<file path="src/rtl/program_loader_pkg.sv">
// Shared sizes, loader state encoding and small helpers for the byte-stream program loader.
package program_loader_pkg;

    localparam int ADDR_WIDTH  = 4;
    localparam int DATA_WIDTH  = 8;
    localparam int RAM_DEPTH   = 16;
    localparam int COUNT_WIDTH = ADDR_WIDTH + 1;

    typedef enum logic [2:0] {
        LD_IDLE,
        LD_LEN,
        LD_DATA,
        LD_CSUM,
        LD_DONE,
        LD_ERROR
    } loader_state_t;

    function automatic logic is_receiving(input loader_state_t s);
        return (s == LD_LEN) || (s == LD_DATA) || (s == LD_CSUM);
    endfunction

    function automatic logic [DATA_WIDTH-1:0] csum_add(input logic [DATA_WIDTH-1:0] acc,
                                                       input logic [DATA_WIDTH-1:0] b);
        return acc + b;
    endfunction

endpackage

</file>
<file path="src/rtl/program_loader.sv">
// Framed byte-stream loader (LEN, data bytes, CSUM) writing RAM from address 0
// and holding the CPU halted while a frame is in flight or after a bad frame.
module program_loader #(
    parameter int ADDR_WIDTH = program_loader_pkg::ADDR_WIDTH,
    parameter int DATA_WIDTH = program_loader_pkg::DATA_WIDTH,
    parameter int RAM_DEPTH  = program_loader_pkg::RAM_DEPTH
) (
    input  logic                  clk,
    input  logic                  reset,
    input  logic                  start,
    input  logic                  in_valid,
    input  logic [DATA_WIDTH-1:0] in_data,
    output logic                  in_ready,
    output logic                  ram_we,
    output logic [ADDR_WIDTH-1:0] ram_addr,
    output logic [DATA_WIDTH-1:0] ram_wdata,
    output logic                  cpu_halt,
    output logic                  busy,
    output logic                  done,
    output logic                  error
);
    import program_loader_pkg::*;

    // One extra bit so a full-depth frame reaches RAM_DEPTH without wrapping.
    localparam int CW = ADDR_WIDTH + 1;

    loader_state_t state_q, state_next;

    logic [CW-1:0]         count_q;
    logic [CW-1:0]         len_q;
    logic [DATA_WIDTH-1:0] csum_q;
    logic                  in_ready_q;
    logic                  ram_we_q;
    logic [ADDR_WIDTH-1:0] ram_addr_q;
    logic [DATA_WIDTH-1:0] ram_wdata_q;
    logic                  cpu_halt_q;
    logic                  busy_q;
    logic                  done_q;
    logic                  error_q;

    logic xfer;
    logic len_bad;
    logic last_byte;
    logic start_ok;

    assign xfer      = in_valid && in_ready_q;
    assign len_bad   = (in_data == '0) || (in_data > DATA_WIDTH'(RAM_DEPTH));
    assign last_byte = (CW'(count_q + 1'b1) == len_q);
    assign start_ok  = start && ((state_q == LD_IDLE) || (state_q == LD_DONE) ||
                                 (state_q == LD_ERROR));

    always_comb begin
        state_next = state_q;
        case (state_q)
            LD_IDLE, LD_DONE, LD_ERROR: begin
                if (start) state_next = LD_LEN;
            end
            LD_LEN: begin
                if (xfer) state_next = len_bad ? LD_ERROR : LD_DATA;
            end
            LD_DATA: begin
                if (xfer && last_byte) state_next = LD_CSUM;
            end
            LD_CSUM: begin
                if (xfer) state_next = (in_data == csum_q) ? LD_DONE : LD_ERROR;
            end
            default: state_next = LD_IDLE;
        endcase
    end

    always_ff @(posedge clk or posedge reset) begin
        if (reset) begin
            state_q     <= LD_IDLE;
            count_q     <= '0;
            len_q       <= '0;
            csum_q      <= '0;
            in_ready_q  <= 1'b0;
            ram_we_q    <= 1'b0;
            ram_addr_q  <= '0;
            ram_wdata_q <= '0;
            cpu_halt_q  <= 1'b0;
            busy_q      <= 1'b0;
            done_q      <= 1'b0;
            error_q     <= 1'b0;
        end else begin
            state_q    <= state_next;
            // Status flags are decoded from the next state so they line up with state_q.
            in_ready_q <= is_receiving(state_next);
            busy_q     <= is_receiving(state_next);
            cpu_halt_q <= is_receiving(state_next) || (state_next == LD_ERROR);
            done_q     <= (state_next == LD_DONE);
            error_q    <= (state_next == LD_ERROR);
            ram_we_q   <= 1'b0;

            if (start_ok) begin
                count_q <= '0;
                csum_q  <= '0;
            end

            if ((state_q == LD_LEN) && xfer) begin
                len_q <= in_data[CW-1:0];
            end

            if ((state_q == LD_DATA) && xfer) begin
                ram_we_q    <= 1'b1;
                ram_addr_q  <= count_q[ADDR_WIDTH-1:0];
                ram_wdata_q <= in_data;
                csum_q      <= csum_add(csum_q, in_data);
                count_q     <= count_q + 1'b1;
            end
        end
    end

    assign in_ready  = in_ready_q;
    assign ram_we    = ram_we_q;
    assign ram_addr  = ram_addr_q;
    assign ram_wdata = ram_wdata_q;
    assign cpu_halt  = cpu_halt_q;
    assign busy      = busy_q;
    assign done      = done_q;
    assign error     = error_q;

endmodule

</file>
<file path="config.mk">
export PLATFORM = asap7
export DESIGN_NAME = program_loader
export DESIGN_NICKNAME = d
export VERILOG_FILES = /design/src/rtl/program_loader_pkg.sv /design/src/rtl/program_loader.sv
export SDC_FILE = /design/constraint.sdc
export NUM_CORES = 1
export LEC_CHECK = 0
export BUFFER_PORTS_ARGS = -buffer_cell BUFx4_ASAP7_75t_R
export CAP_MARGIN = 30
export CORE_MARGIN = 3
export CORE_UTILIZATION = 26
export CORNER = TC
export CTS_CLUSTER_DIAMETER = 20
export DETAILED_ROUTE_END_ITERATION = 8
export HOLD_SLACK_MARGIN = 12.0
export SYNTH_ARGS = -nofsm -noshare
export SYNTH_HDL_FRONTEND = slang
export SYNTH_SLANG_ARGS = --single-unit
export TNS_END_PERCENT = 30
</file>
<file path="constraint.sdc">
# times in ps, capacitances in fF
create_clock -name clk -period 1040 [get_ports clk]
set_input_delay 104 -clock clk [delete_from_list [all_inputs] [get_ports clk]]
set_output_delay 104 -clock clk [all_outputs]
set_load 3 [all_outputs]
</file>
Word level (Yosys, flattened, before mapping)
Cells that the tools add are included.
W data, S select, Z words.
{ "word_totals": {"wordCells": 53, "inputBits": 12, "register_bits": 38} }
{ "op_classes": {"magnitude_cmp": 1, "n_eq_ne": 12, "n_addsub": 2, "n_mux": 12, "reduce_logical": 15} }
{ "op_table": {"columns": ["operator", "n"], "rows": [
  ["$mux W8", 2],
  ["$mux W3", 5],
  ["$eq A3 B2 Y1 const B", 4],
  ["$eq A3 B3 Y1 const B", 4],
  ["$pmux W3 S4", 1],
  ["$mux W5", 2],
  ["$add A8 B8 Y8", 1],
  ["$eq A8 B8 Y1", 1],
  ["$gt A8 B5 Y1 const B", 1],
  ["$logic_not A8 Y1", 1],
  ["$eq A3 B1 Y1 const B", 2],
  ["$logic_or A1 B1 Y1", 6],
  ["$add A5 B1 Y5 const B", 1],
  ["$eq A5 B5 Y1", 1],
  ["$logic_and A1 B1 Y1", 5],
  ["$logic_not A3 Y1", 1],
  ["$reduce_or A3 Y1", 1],
  ["$mux W1", 2],
  ["$reduce_bool A2 Y1", 1]
]} }

Depth between registers and ports, before layout
Gate-level depths: netlist of the first run.
{ "logic_depth": {"ltp_word": 9, "depth_mapped": 11} }

Worst setup path after synthesis of the first run
No wires, ideal clock.
{ "synth_path": {"path_type": "in2reg", "startpoint": "in in_data[0]", "endpoint": "reg csum_q[7]", "cell_stages": 11, "path_slack_ps": 645.5, "setup_ps": 18.9, "arrival_time_ps": 375.6, "n_path_buf": 1, "cell_sequence": "BUFx6f -> NAND2x1 -> FAx1 -> MAJx2 -> MAJx2 -> MAJx2 -> OAI21x1 -> FAx1 -> XNOR2x2 -> AO21x1 -> OA21x2"} }
{ "synth_between": {"elab_chain_len": 2} }
{ "synth_rtl": {"columns": ["element", "line", "text"], "rows": [
  ["start: declaration", "program_loader.sv:12", "input logic [DATA_WIDTH-1:0] in_data,"],
  ["$add A8 B8 Y8", "program_loader_pkg.sv:24", "return acc + b;"],
  ["$mux W8", "program_loader.sv:104", "if ((state_q == LD_DATA) && xfer) begin"],
  ["end signal: assignment", "program_loader.sv:108", "csum_q <= csum_add(csum_q, in_data);"],
  ["end: declaration", "program_loader.sv:31", "logic [DATA_WIDTH-1:0] csum_q;"]
]} }
No other way between the ends.
A chain may end at the register's enable or synchronous reset.

Worst setup path in the final report of the first run
{ "layout_path": {"startpoint": "reg csum_q[0]", "endpoint": "reg csum_q[7]"} }
{ "layout_between": {"elab_chain_len": 2} }
{ "layout_rtl": {"columns": ["element", "line"], "rows": [
  ["$add A8 B8 Y8", "program_loader_pkg.sv:24"],
  ["$mux W8", "program_loader.sv:104"]
]} }
No other way between the ends.

==> results of run 1 <==
## report_power, final
part           total (mW)  switching (mW)  internal (mW)
registers          0.0703          0.0109         0.0594
logic              0.0944          0.0449         0.0494
clock network      0.0312          0.0143         0.0168
## worst max-delay path by stage
stage                      endpoint        from  slack (ps)
after global placement    csum_q[7]  in_data[1]         620
final                     csum_q[7]   csum_q[0]         669
after detailed placement  csum_q[7]  in_data[1]         618
after floorplan           csum_q[7]  in_data[0]         646
after global routing      csum_q[7]   csum_q[0]         656
after CTS                 csum_q[7]   csum_q[0]         667
## state kept, by name, summed over array words and instances (netlist names)
signal and flops:
busy 1, count_q 5, cpu_halt 1, csum_q 8, done 1, error 1, len_q 5, ram_addr 4
ram_wdata 8, ram_we 1, state_q 3
## Yosys cell counts, types with 2 or more instances
library cell / n / share of area
FAx1: 4 / 0.025
BUFx6f: 6 / 0.027
INVx1: 31 / 0.042
BUFx2: 2 / 0.0045
AO22x2: 2 / 0.0089
INVx2: 4 / 0.0071
OR2x2: 9 / 0.024
OA211x2: 2 / 0.0071
OAI21x1: 11 / 0.039
AO21x2: 2 / 0.0063
OR5x1: 2 / 0.0071
DFFASRHQNx1: 38 / 0.44
MAJx2: 3 / 0.012
OAI22x1: 2 / 0.0089
OR3x1: 5 / 0.013
AOI21x1: 4 / 0.014
OR4x1: 4 / 0.013
AO21x1: 9 / 0.024
AND2x2: 3 / 0.0080
AND4x1: 2 / 0.0063
OA21x2: 21 / 0.066
XNOR2x1: 2 / 0.011
XNOR2x2: 4 / 0.020
AND3x1: 2 / 0.0054
NAND2x1: 17 / 0.046
XOR2x2: 13 / 0.064
## cell type report
type,instances,area [um2]
fill,583,81.5
multi-input combinational,131,15.1
sequential,38,14.4
timing repair buffer,30,3.05
tap,80,2.33
inverter,36,1.66
tie,38,1.66
clock buffer,8,0.962
## through the flow
| step | hold WS [ps] | total power, mW | instances | worst slack (ps) |
|---|---|---|---|---|
| detailed placement | 63.8 | 0.167 | 353 | 618 |
| global placement | 63.4 | 0.166 | 353 | 620 |
| floorplan | 60.8 | 0.143 | 253 | 646 |
| CTS | 63.3 | 0.198 | 361 | 667 |
| finish | 63.1 | 0.196 | 361 | 669 |
| global route | 66.4 | 0.204 | 361 | 656 |
## layer usage
layer / up-vias / wire length [um] / track usage
M1: 780 / - / -
M6: 0 / 0 / 0
M5: 0 / 34 / 0.0120
M4: 28 / 61 / 0.0131
M2: 1177 / 242 / 0.0545
M7: - / 0 / 0
M3: 108 / 321 / 0.0532
## logic make-up (layout without fill, tap and decap cells)
| kind of cell | count (synthesis) | count (layout) | synth area share |
|---|---|---|---|
| AO/OA/AOI/OAI | 55 | 55 | 0.184 |
| AND/OR/NAND/NOR | 50 | 50 | 0.149 |
| buffers and inverters | 46 | 74 | 0.0929 |
| flip-flops | 38 | 38 | 0.441 |
| XOR/XNOR | 19 | 19 | 0.0943 |
| adder cells (fa/ha/maj) | 7 | 7 | 0.0371 |
| other | 1 | 38 | 0.00134 |
## critical path: stages (launching register included)
cell and delay (ps):
DFFASRHQNx1 70, INVx1 21, NAND2x1 14, FAx1 38, MAJx2 40, MAJx2 28
MAJx2 25, OAI21x1 12, FAx1 25, XNOR2x2 43, OAI21x1 12, OA21x2 25
==> flow_summary.yaml, run 1 <==
timing:
  fmax_mhz: 2690
  fin_setup_tns_ps: 0
  slew_headroom: 0.643
  period_needed_ps: 371
  fin_crit_sh: 0.357
  finClkSkew_ps: 3.94
  finalSetupViolCount: 0
  drv_slew: 0
  hold_viol: 0
  grt_setup_unrepaired: "false"
  tightest_slew_ps: 114
critical_path:
  worstSetupStartpointType: "register"
  cp_max_fo: 3
  reg2reg_depth: 11
  r2r_start: "csum_q[0]"
  cp_data_required_time_ps: 1079
  crit_type: "reg2reg"
  cp_data_arrival_time_ps: 410
  worst_setup_path_end_kind: "register"
  reg2reg_slack_ps: 669
  timing.rr.end: "csum_q[7]"
synth:
  yosysWarnings: 1
  synth_area_um2: 32.6
  async_reset_ff_frac: 1.00
  avgSynthCellArea_um2: 0.151
  ys_ff_latch: 38
  dominantRegCellSynth: "DFFASRHQNx1"
  yosysUniqueCellTypes: 38
  seq_area_frac_synth: 0.441
  synth_cells: 216
floorplan:
  die_y_um: 17.2
  die_area_um2: 296
  core_area_um2: 121
  std_cell_rows: 40
  die_w_um: 17.2
  start_util: 0.270
  io_pins: 30
clocking:
  root_buffer: "BUFx4"
  cts_buffer_depth: 2
  cts_tree: "done"
  cts_max_level: 2
  post-cts-setup-buffer-count: 0
  clkLatencyLatePin_ps: 57
  cts_buffers: 5
  ctsHoldBuffers: 0
  clk_pin_slew_ps: 23
  clkSinkCount: 38
  ctsResizeCount: 0
placement:
  place.gp.congestion: 0.520
  port_buffers: 29
  dp_hpwl_um: 494
  placed_area_um2: 38.3
final_layout:
  fin_nets: 296
  diodes: 0
  post-route-cell-area_um2: 39.2
  drive_gt1_frac: 0.384
  final_util: 0.325
  area_growth_syn_to_layout_pct: 20.2
  final_cell_mix: "38 x DFFASRHQNx1, 38 x TIEHIx1, 34 x BUFx4"
routing:
  drt_pass1_iterations: 2
  drt-total-wl_um: 660
  drt_iter0_markers: 25
  wire_per_inst_um: 1.83
  drc: 0
  drtAntennaViolNets: 0
  routed_via_density: 5.80
  via_count: 2093
worst_hold_path:
  hold_path_class: "reg2reg"
  whs_path_depth: 1
  whs_endpoint: "count_q[4]"
  hold_start: "count_q[4]"
global_route:
  grt_max_degree: 39
  grt_pass1_wl_mm: 1.03
  overflow: 0
  grt_pass1_vias: 2005
  grt.total_usage: 0.0272
power_and_ir_drop:
  powerDensity_nw_per_um2: 4990
  ir_drop_v: 0.00187
  p_leak_nw: 27.2
run_status:
  outcome: "finished clean"
flow_run:
  cap_viol_max_count: 0
No activity file was read; power rests on OpenSTA's default activity.
==> run 2, diff against run 1 <==
Clock period 1040 ps to 340 ps, I/O delays scaled along.
==> flow_summary.yaml, run 2 (synthesis results as in run 1) <==
clocking:
  cts_buffers: 5
  cts_tree: "done"
  root_buffer: "BUFx4"
  cts_max_level: 2
  clk_pin_slew_ps: 23
  clkLatencyLatePin_ps: 57
  clkSinkCount: 38
  cts_buffer_depth: 2
final_layout:
  post-route-cell-area_um2: 40.2
  area_growth_syn_to_layout_pct: 23.1
  diodes: 0
  fin_nets: 307
  fill_cells: 575
  final_cell_mix: "38 x DFFASRHQNx1, 38 x TIEHIx1, 34 x BUFx4"
  drive_gt1_frac: 0.408
placement:
  dp_hpwl_um: 516
  placed_area_um2: 39.0
  port_buffers: 29
  place.gp.congestion: 0.548
timing:
  fin_setup_tns_ps: -0.543
  slew_headroom: 0.629
  worst_slack_ps: -0.543
  hold-worst-slack_ps: 16.1
  tightest_slew_ps: 119
  grt_setup_unrepaired: "true"
  hold_viol: 0
  period_needed_ps: 341
  finClkSkew_ps: 3.83
  fmax_mhz: 2940
  fin_crit_sh: 1.00
  finalSetupViolCount: 1
  drv_slew: 0
critical_path:
  worst_setup_path_end_kind: "register"
  timing.rr.end: "csum_q[7]"
  reg2reg_slack_ps: -0.5
  cp_data_arrival_time_ps: 380
  slowest_delay_ps: 62
  crit_chain: "INVx1 > NAND2x1 > FAx1 > MAJx2 > MAJx2 > MAJx2 > OAI21x1 > FAx1 > XNOR2x2 > AO21x1 > OA21x2"
  endpoint: "csum_q[7]"
  r2r_start: "csum_q[0]"
  crit_type: "reg2reg"
  cp_data_required_time_ps: 379
  worstSetupStartpointType: "register"
  startpoint: "csum_q[0]"
  crit_top_cell: "MAJx2"
  reg2reg_depth: 11
  cp_max_fo: 2
  cpMaxStageDelayCell: "DFFASRHQNx1"
routing:
  drtAntennaViolNets: 0
  drt_pass1_iterations: 4
  m3_length_um: 351
  m2_length_um: 225
  drt_iter0_markers: 41
  via_count: 2094
  wire_per_inst_um: 1.79
  routed_via_density: 5.63
  m4_length_um: 64
  drc: 0
  drt-total-wl_um: 666
floorplan:
  die_area_um2: 296
  die_y_um: 17.2
  core_area_um2: 121
  std_cell_rows: 40
  die_w_um: 17.2
  io_pins: 30
  start_util: 0.270
power_and_ir_drop:
  powerDensity_nw_per_um2: 15100
  p_leak_nw: 29.1
  ir_drop_v: 0.00320
  finalPower_mw: 0.605
run_status:
  violations: "negative setup slack"
  outcome: "finished, violations left"
worst_hold_path:
  hold_path_class: "in2reg"
  hold_start: "in_data[2]"
global_route:
  grt_pass1_vias: 2000
  overflow: 0
  grt.total_usage: 0.0275
  grt_max_degree: 39
  grt_pass1_wl_mm: 1.04
flow_run:
  cap_viol_max_count: 0
-- run 2: how the worst min path moves through the flow --
stage,endpoint,slack [ps],depth (start not counted)
finish,len_q[2],16,2
global route,len_q[2],13,2
CTS,len_q[2],14,2
detailed placement,count_q[4],64,1
global placement,count_q[4],63,1
floorplan,len_q[2],45,1
-- run 2: through the flow --
stage | worst slack [ps] | cells | util
after floorplan | -6.99 | 253 | -
after global placement | 7.13 | 362 | 0.323
final | -0.543 | 372 | 0.333
after global routing | -10.7 | 372 | 0.333
after CTS | -1.67 | 371 | 0.332
after detailed placement | 1.60 | 362 | 0.323
-- run 2: area by class of cell --
type | count | area, um2 | area share
clock buffers | 7 | 0.889 | 0.0221
clock inverters | 1 | 0.0875 | 0.00218
inverters | 36 | 1.66 | 0.0414
multi-input cells | 131 | 15.1 | 0.377
flip-flops and latches | 38 | 14.4 | 0.358
well taps | 80 | 2.33 | 0.0581
tie cells | 38 | 1.66 | 0.0414
repair buffers | 41 | 3.99 | 0.0994
-- run 2: critical path, delay by kind of cell (launching register included) --
family | cells | cell delay, ps
adders and majority gates | 5 | 138
DFF | 1 | 62
AOI/OAI and AO/OA | 3 | 55
xor gates and xnor gates | 1 | 36
and+or+nand+nor | 1 | 17
buffers and inverters | 1 | 15
-- run 2: what timing repair did --
item,in CTS,in global routing
setup endpoints to repair,1,1
pin swaps,1,0
setup buffers,0,1
gates resized for setup,0,0
hold endpoints to repair,1,0
hold buffers,1,0
-- run 2: where the power goes --
part / switching [mW] / total (mW) / internal (mW)
clock: 0.0457 / 0.0958 / 0.0501
combinational: 0.139 / 0.294 / 0.155
sequential: 0.0335 / 0.215 / 0.182
-- run 2: metal layers --
layer | share of wire | global-route usage | vias to the layer above
M1 | - | - | 803
M2 | 0.34 | 0.0512 | 1162
M3 | 0.53 | 0.0596 | 97
M4 | 0.096 | 0.0141 | 32
M5 | 0.036 | 0.00799 | 0
M6 | 0 | 0 | 0
M7 | 0 | 0 | -
==> run 3, diff against run 2 <==
Settings changed: CORE_MARGIN 3 to default, SETUP_SLACK_MARGIN from default to 15.0.
==> flow_summary.yaml, run 3 (synthesis results as in run 1) <==
routing:
  wire_per_inst_um: 1.59
  drt-total-wl_um: 597
  drt_iter0_markers: 79
  m4_length_um: 27
  drtAntennaViolNets: 0
  routed_via_density: 5.78
  drc: 0
  drt_pass1_iterations: 3
  via_count: 2175
  m2_length_um: 230
  m3_length_um: 316
final_layout:
  final_cell_mix: "38 x DFFASRHQNx1, 38 x TIEHIx1, 34 x BUFx4"
  final_cell_count_no_fill: 376
  area_growth_syn_to_layout_pct: 23.1
  final_util: 0.326
  fin_nets: 309
  post-route-cell-area_um2: 40.2
  diodes: 0
  drive_gt1_frac: 0.412
clocking:
  clkSinkCount: 38
  cts_buffer_depth: 2
  root_buffer: "BUFx4"
  clkLatencyLatePin_ps: 56
  cts_max_level: 2
  cts_tree: "done"
  clk_pin_slew_ps: 24
  cts_buffers: 5
  ctsResizeCount: 0
critical_path:
  crit_type: "reg2reg"
  cp_data_required_time_ps: 379
  crit_top_cell: "MAJx2"
  worst-path-buf-inv: 1
  crit_chain: "INVx1 > NAND2x1 > FAx1 > MAJx2 > MAJx2 > MAJx2 > OAI21x1 > FAx1 > XNOR2x2 > OAI21x1 > OA21x2"
  worst_setup_path_end_kind: "register"
  reg2reg_depth: 11
  crit_family: "adder cells"
  cpMaxStageDelayCell: "DFFASRHQNx1"
  critical_path_depth: 11
  cp_max_fo: 2
  slowest_delay_ps: 64
  worstSetupStartpointType: "register"
  cp_data_arrival_time_ps: 381
timing:
  finalSetupViolCount: 1
  drv_slew: 0
  hold_viol: 0
  worst_slack_ps: -1.45
  grt_setup_unrepaired: "true"
  slew_headroom: 0.647
  finClkSkew_ps: 3.69
  fmax_mhz: 2930
  tightest_slew_ps: 113
  fin_crit_sh: 1.00
  period_needed_ps: 341
floorplan:
  std_cell_rows: 41
  start_util: 0.265
  die_w_um: 13.2
  io_pins: 30
  die_area_um2: 174
  core_area_um2: 123
  die_y_um: 13.2
power_and_ir_drop:
  ir_drop_v: 0.00313
  p_leak_nw: 29.2
  powerDensity_nw_per_um2: 14600
placement:
  place_inst: 365
  place.gp.congestion: 0.537
  port_buffers: 29
  dp_hpwl_um: 448
  placed_area_um2: 39.2
  post-place-ws_ps: -17.0
run_status:
  violations: "negative setup slack"
  outcome: "finished, violations left"
global_route:
  grt_pass1_wl_um: 975
  grt_max_degree: 39
  overflow: 0
  grt.total_usage: 0.0429
  grt_pass1_vias: 2018
worst_hold_path:
  whs_path_depth: 2
  hold_path_class: "in2reg"
flow_run:
  cap_viol_max_count: 0
[run 3: cell type report]
class,instances,area (um2)
Clock buffer,7,0.656
Clock inverter,1,0.0729
Fill cell,570,83.0
Inverter,36,1.66
Multi-Input combinational cell,131,15.1
Sequential cell,38,14.4
Tap cell,82,2.39
Tie cell,38,1.66
Timing Repair Buffer,43,4.18
[run 3: repair_timing]
item,4_1_cts,5_1_grt
pin swaps,4,4
hold buffers,0,0
setup buffers,2,1
setup endpoints to repair,3,3
[run 3: stage by stage]
step	hold slack, ps	power, mW	setup TNS [ps]
after global placement	63.1	0.511	-11.5
after CTS	13.4	0.591	-8.99
after detailed placement	64.0	0.513	-17.0
after global routing	13.0	0.609	-11.8
after floorplan	44.7	0.436	-6.99
final	14.1	0.586	-1.45
[run 3: power by group]
part           leakage, nW  internal (mW)  switching (mW)  total, mW
Combinational         22.1          0.157           0.140      0.297
Clock                0.810         0.0336          0.0446     0.0782
Sequential            6.23          0.182          0.0299      0.212
[run 3: path summary, 6_finish.rpt]
kind	startpoint	to	slack, ps
max in group asynchronous	reset	state_q[1]	288
worst max-delay path	csum_q[0]	csum_q[7]	-1
worst min register to register	count_q[4]	count_q[4]	63
worst max register to register	csum_q[0]	csum_q[7]	-1
worst min-delay path	in_data[3]	len_q[3]	14
min in group asynchronous	reset	ram_addr[3]	23
[run 3: metal layers]
metal | vias up | GRT usage
M1 | 806 | -
M2 | 1248 | 0.0889
M3 | 94 | 0.0947
M4 | 25 | 0.0108
M5 | 2 | 0.0134
M6 | 0 | 0
M7 | - | 0
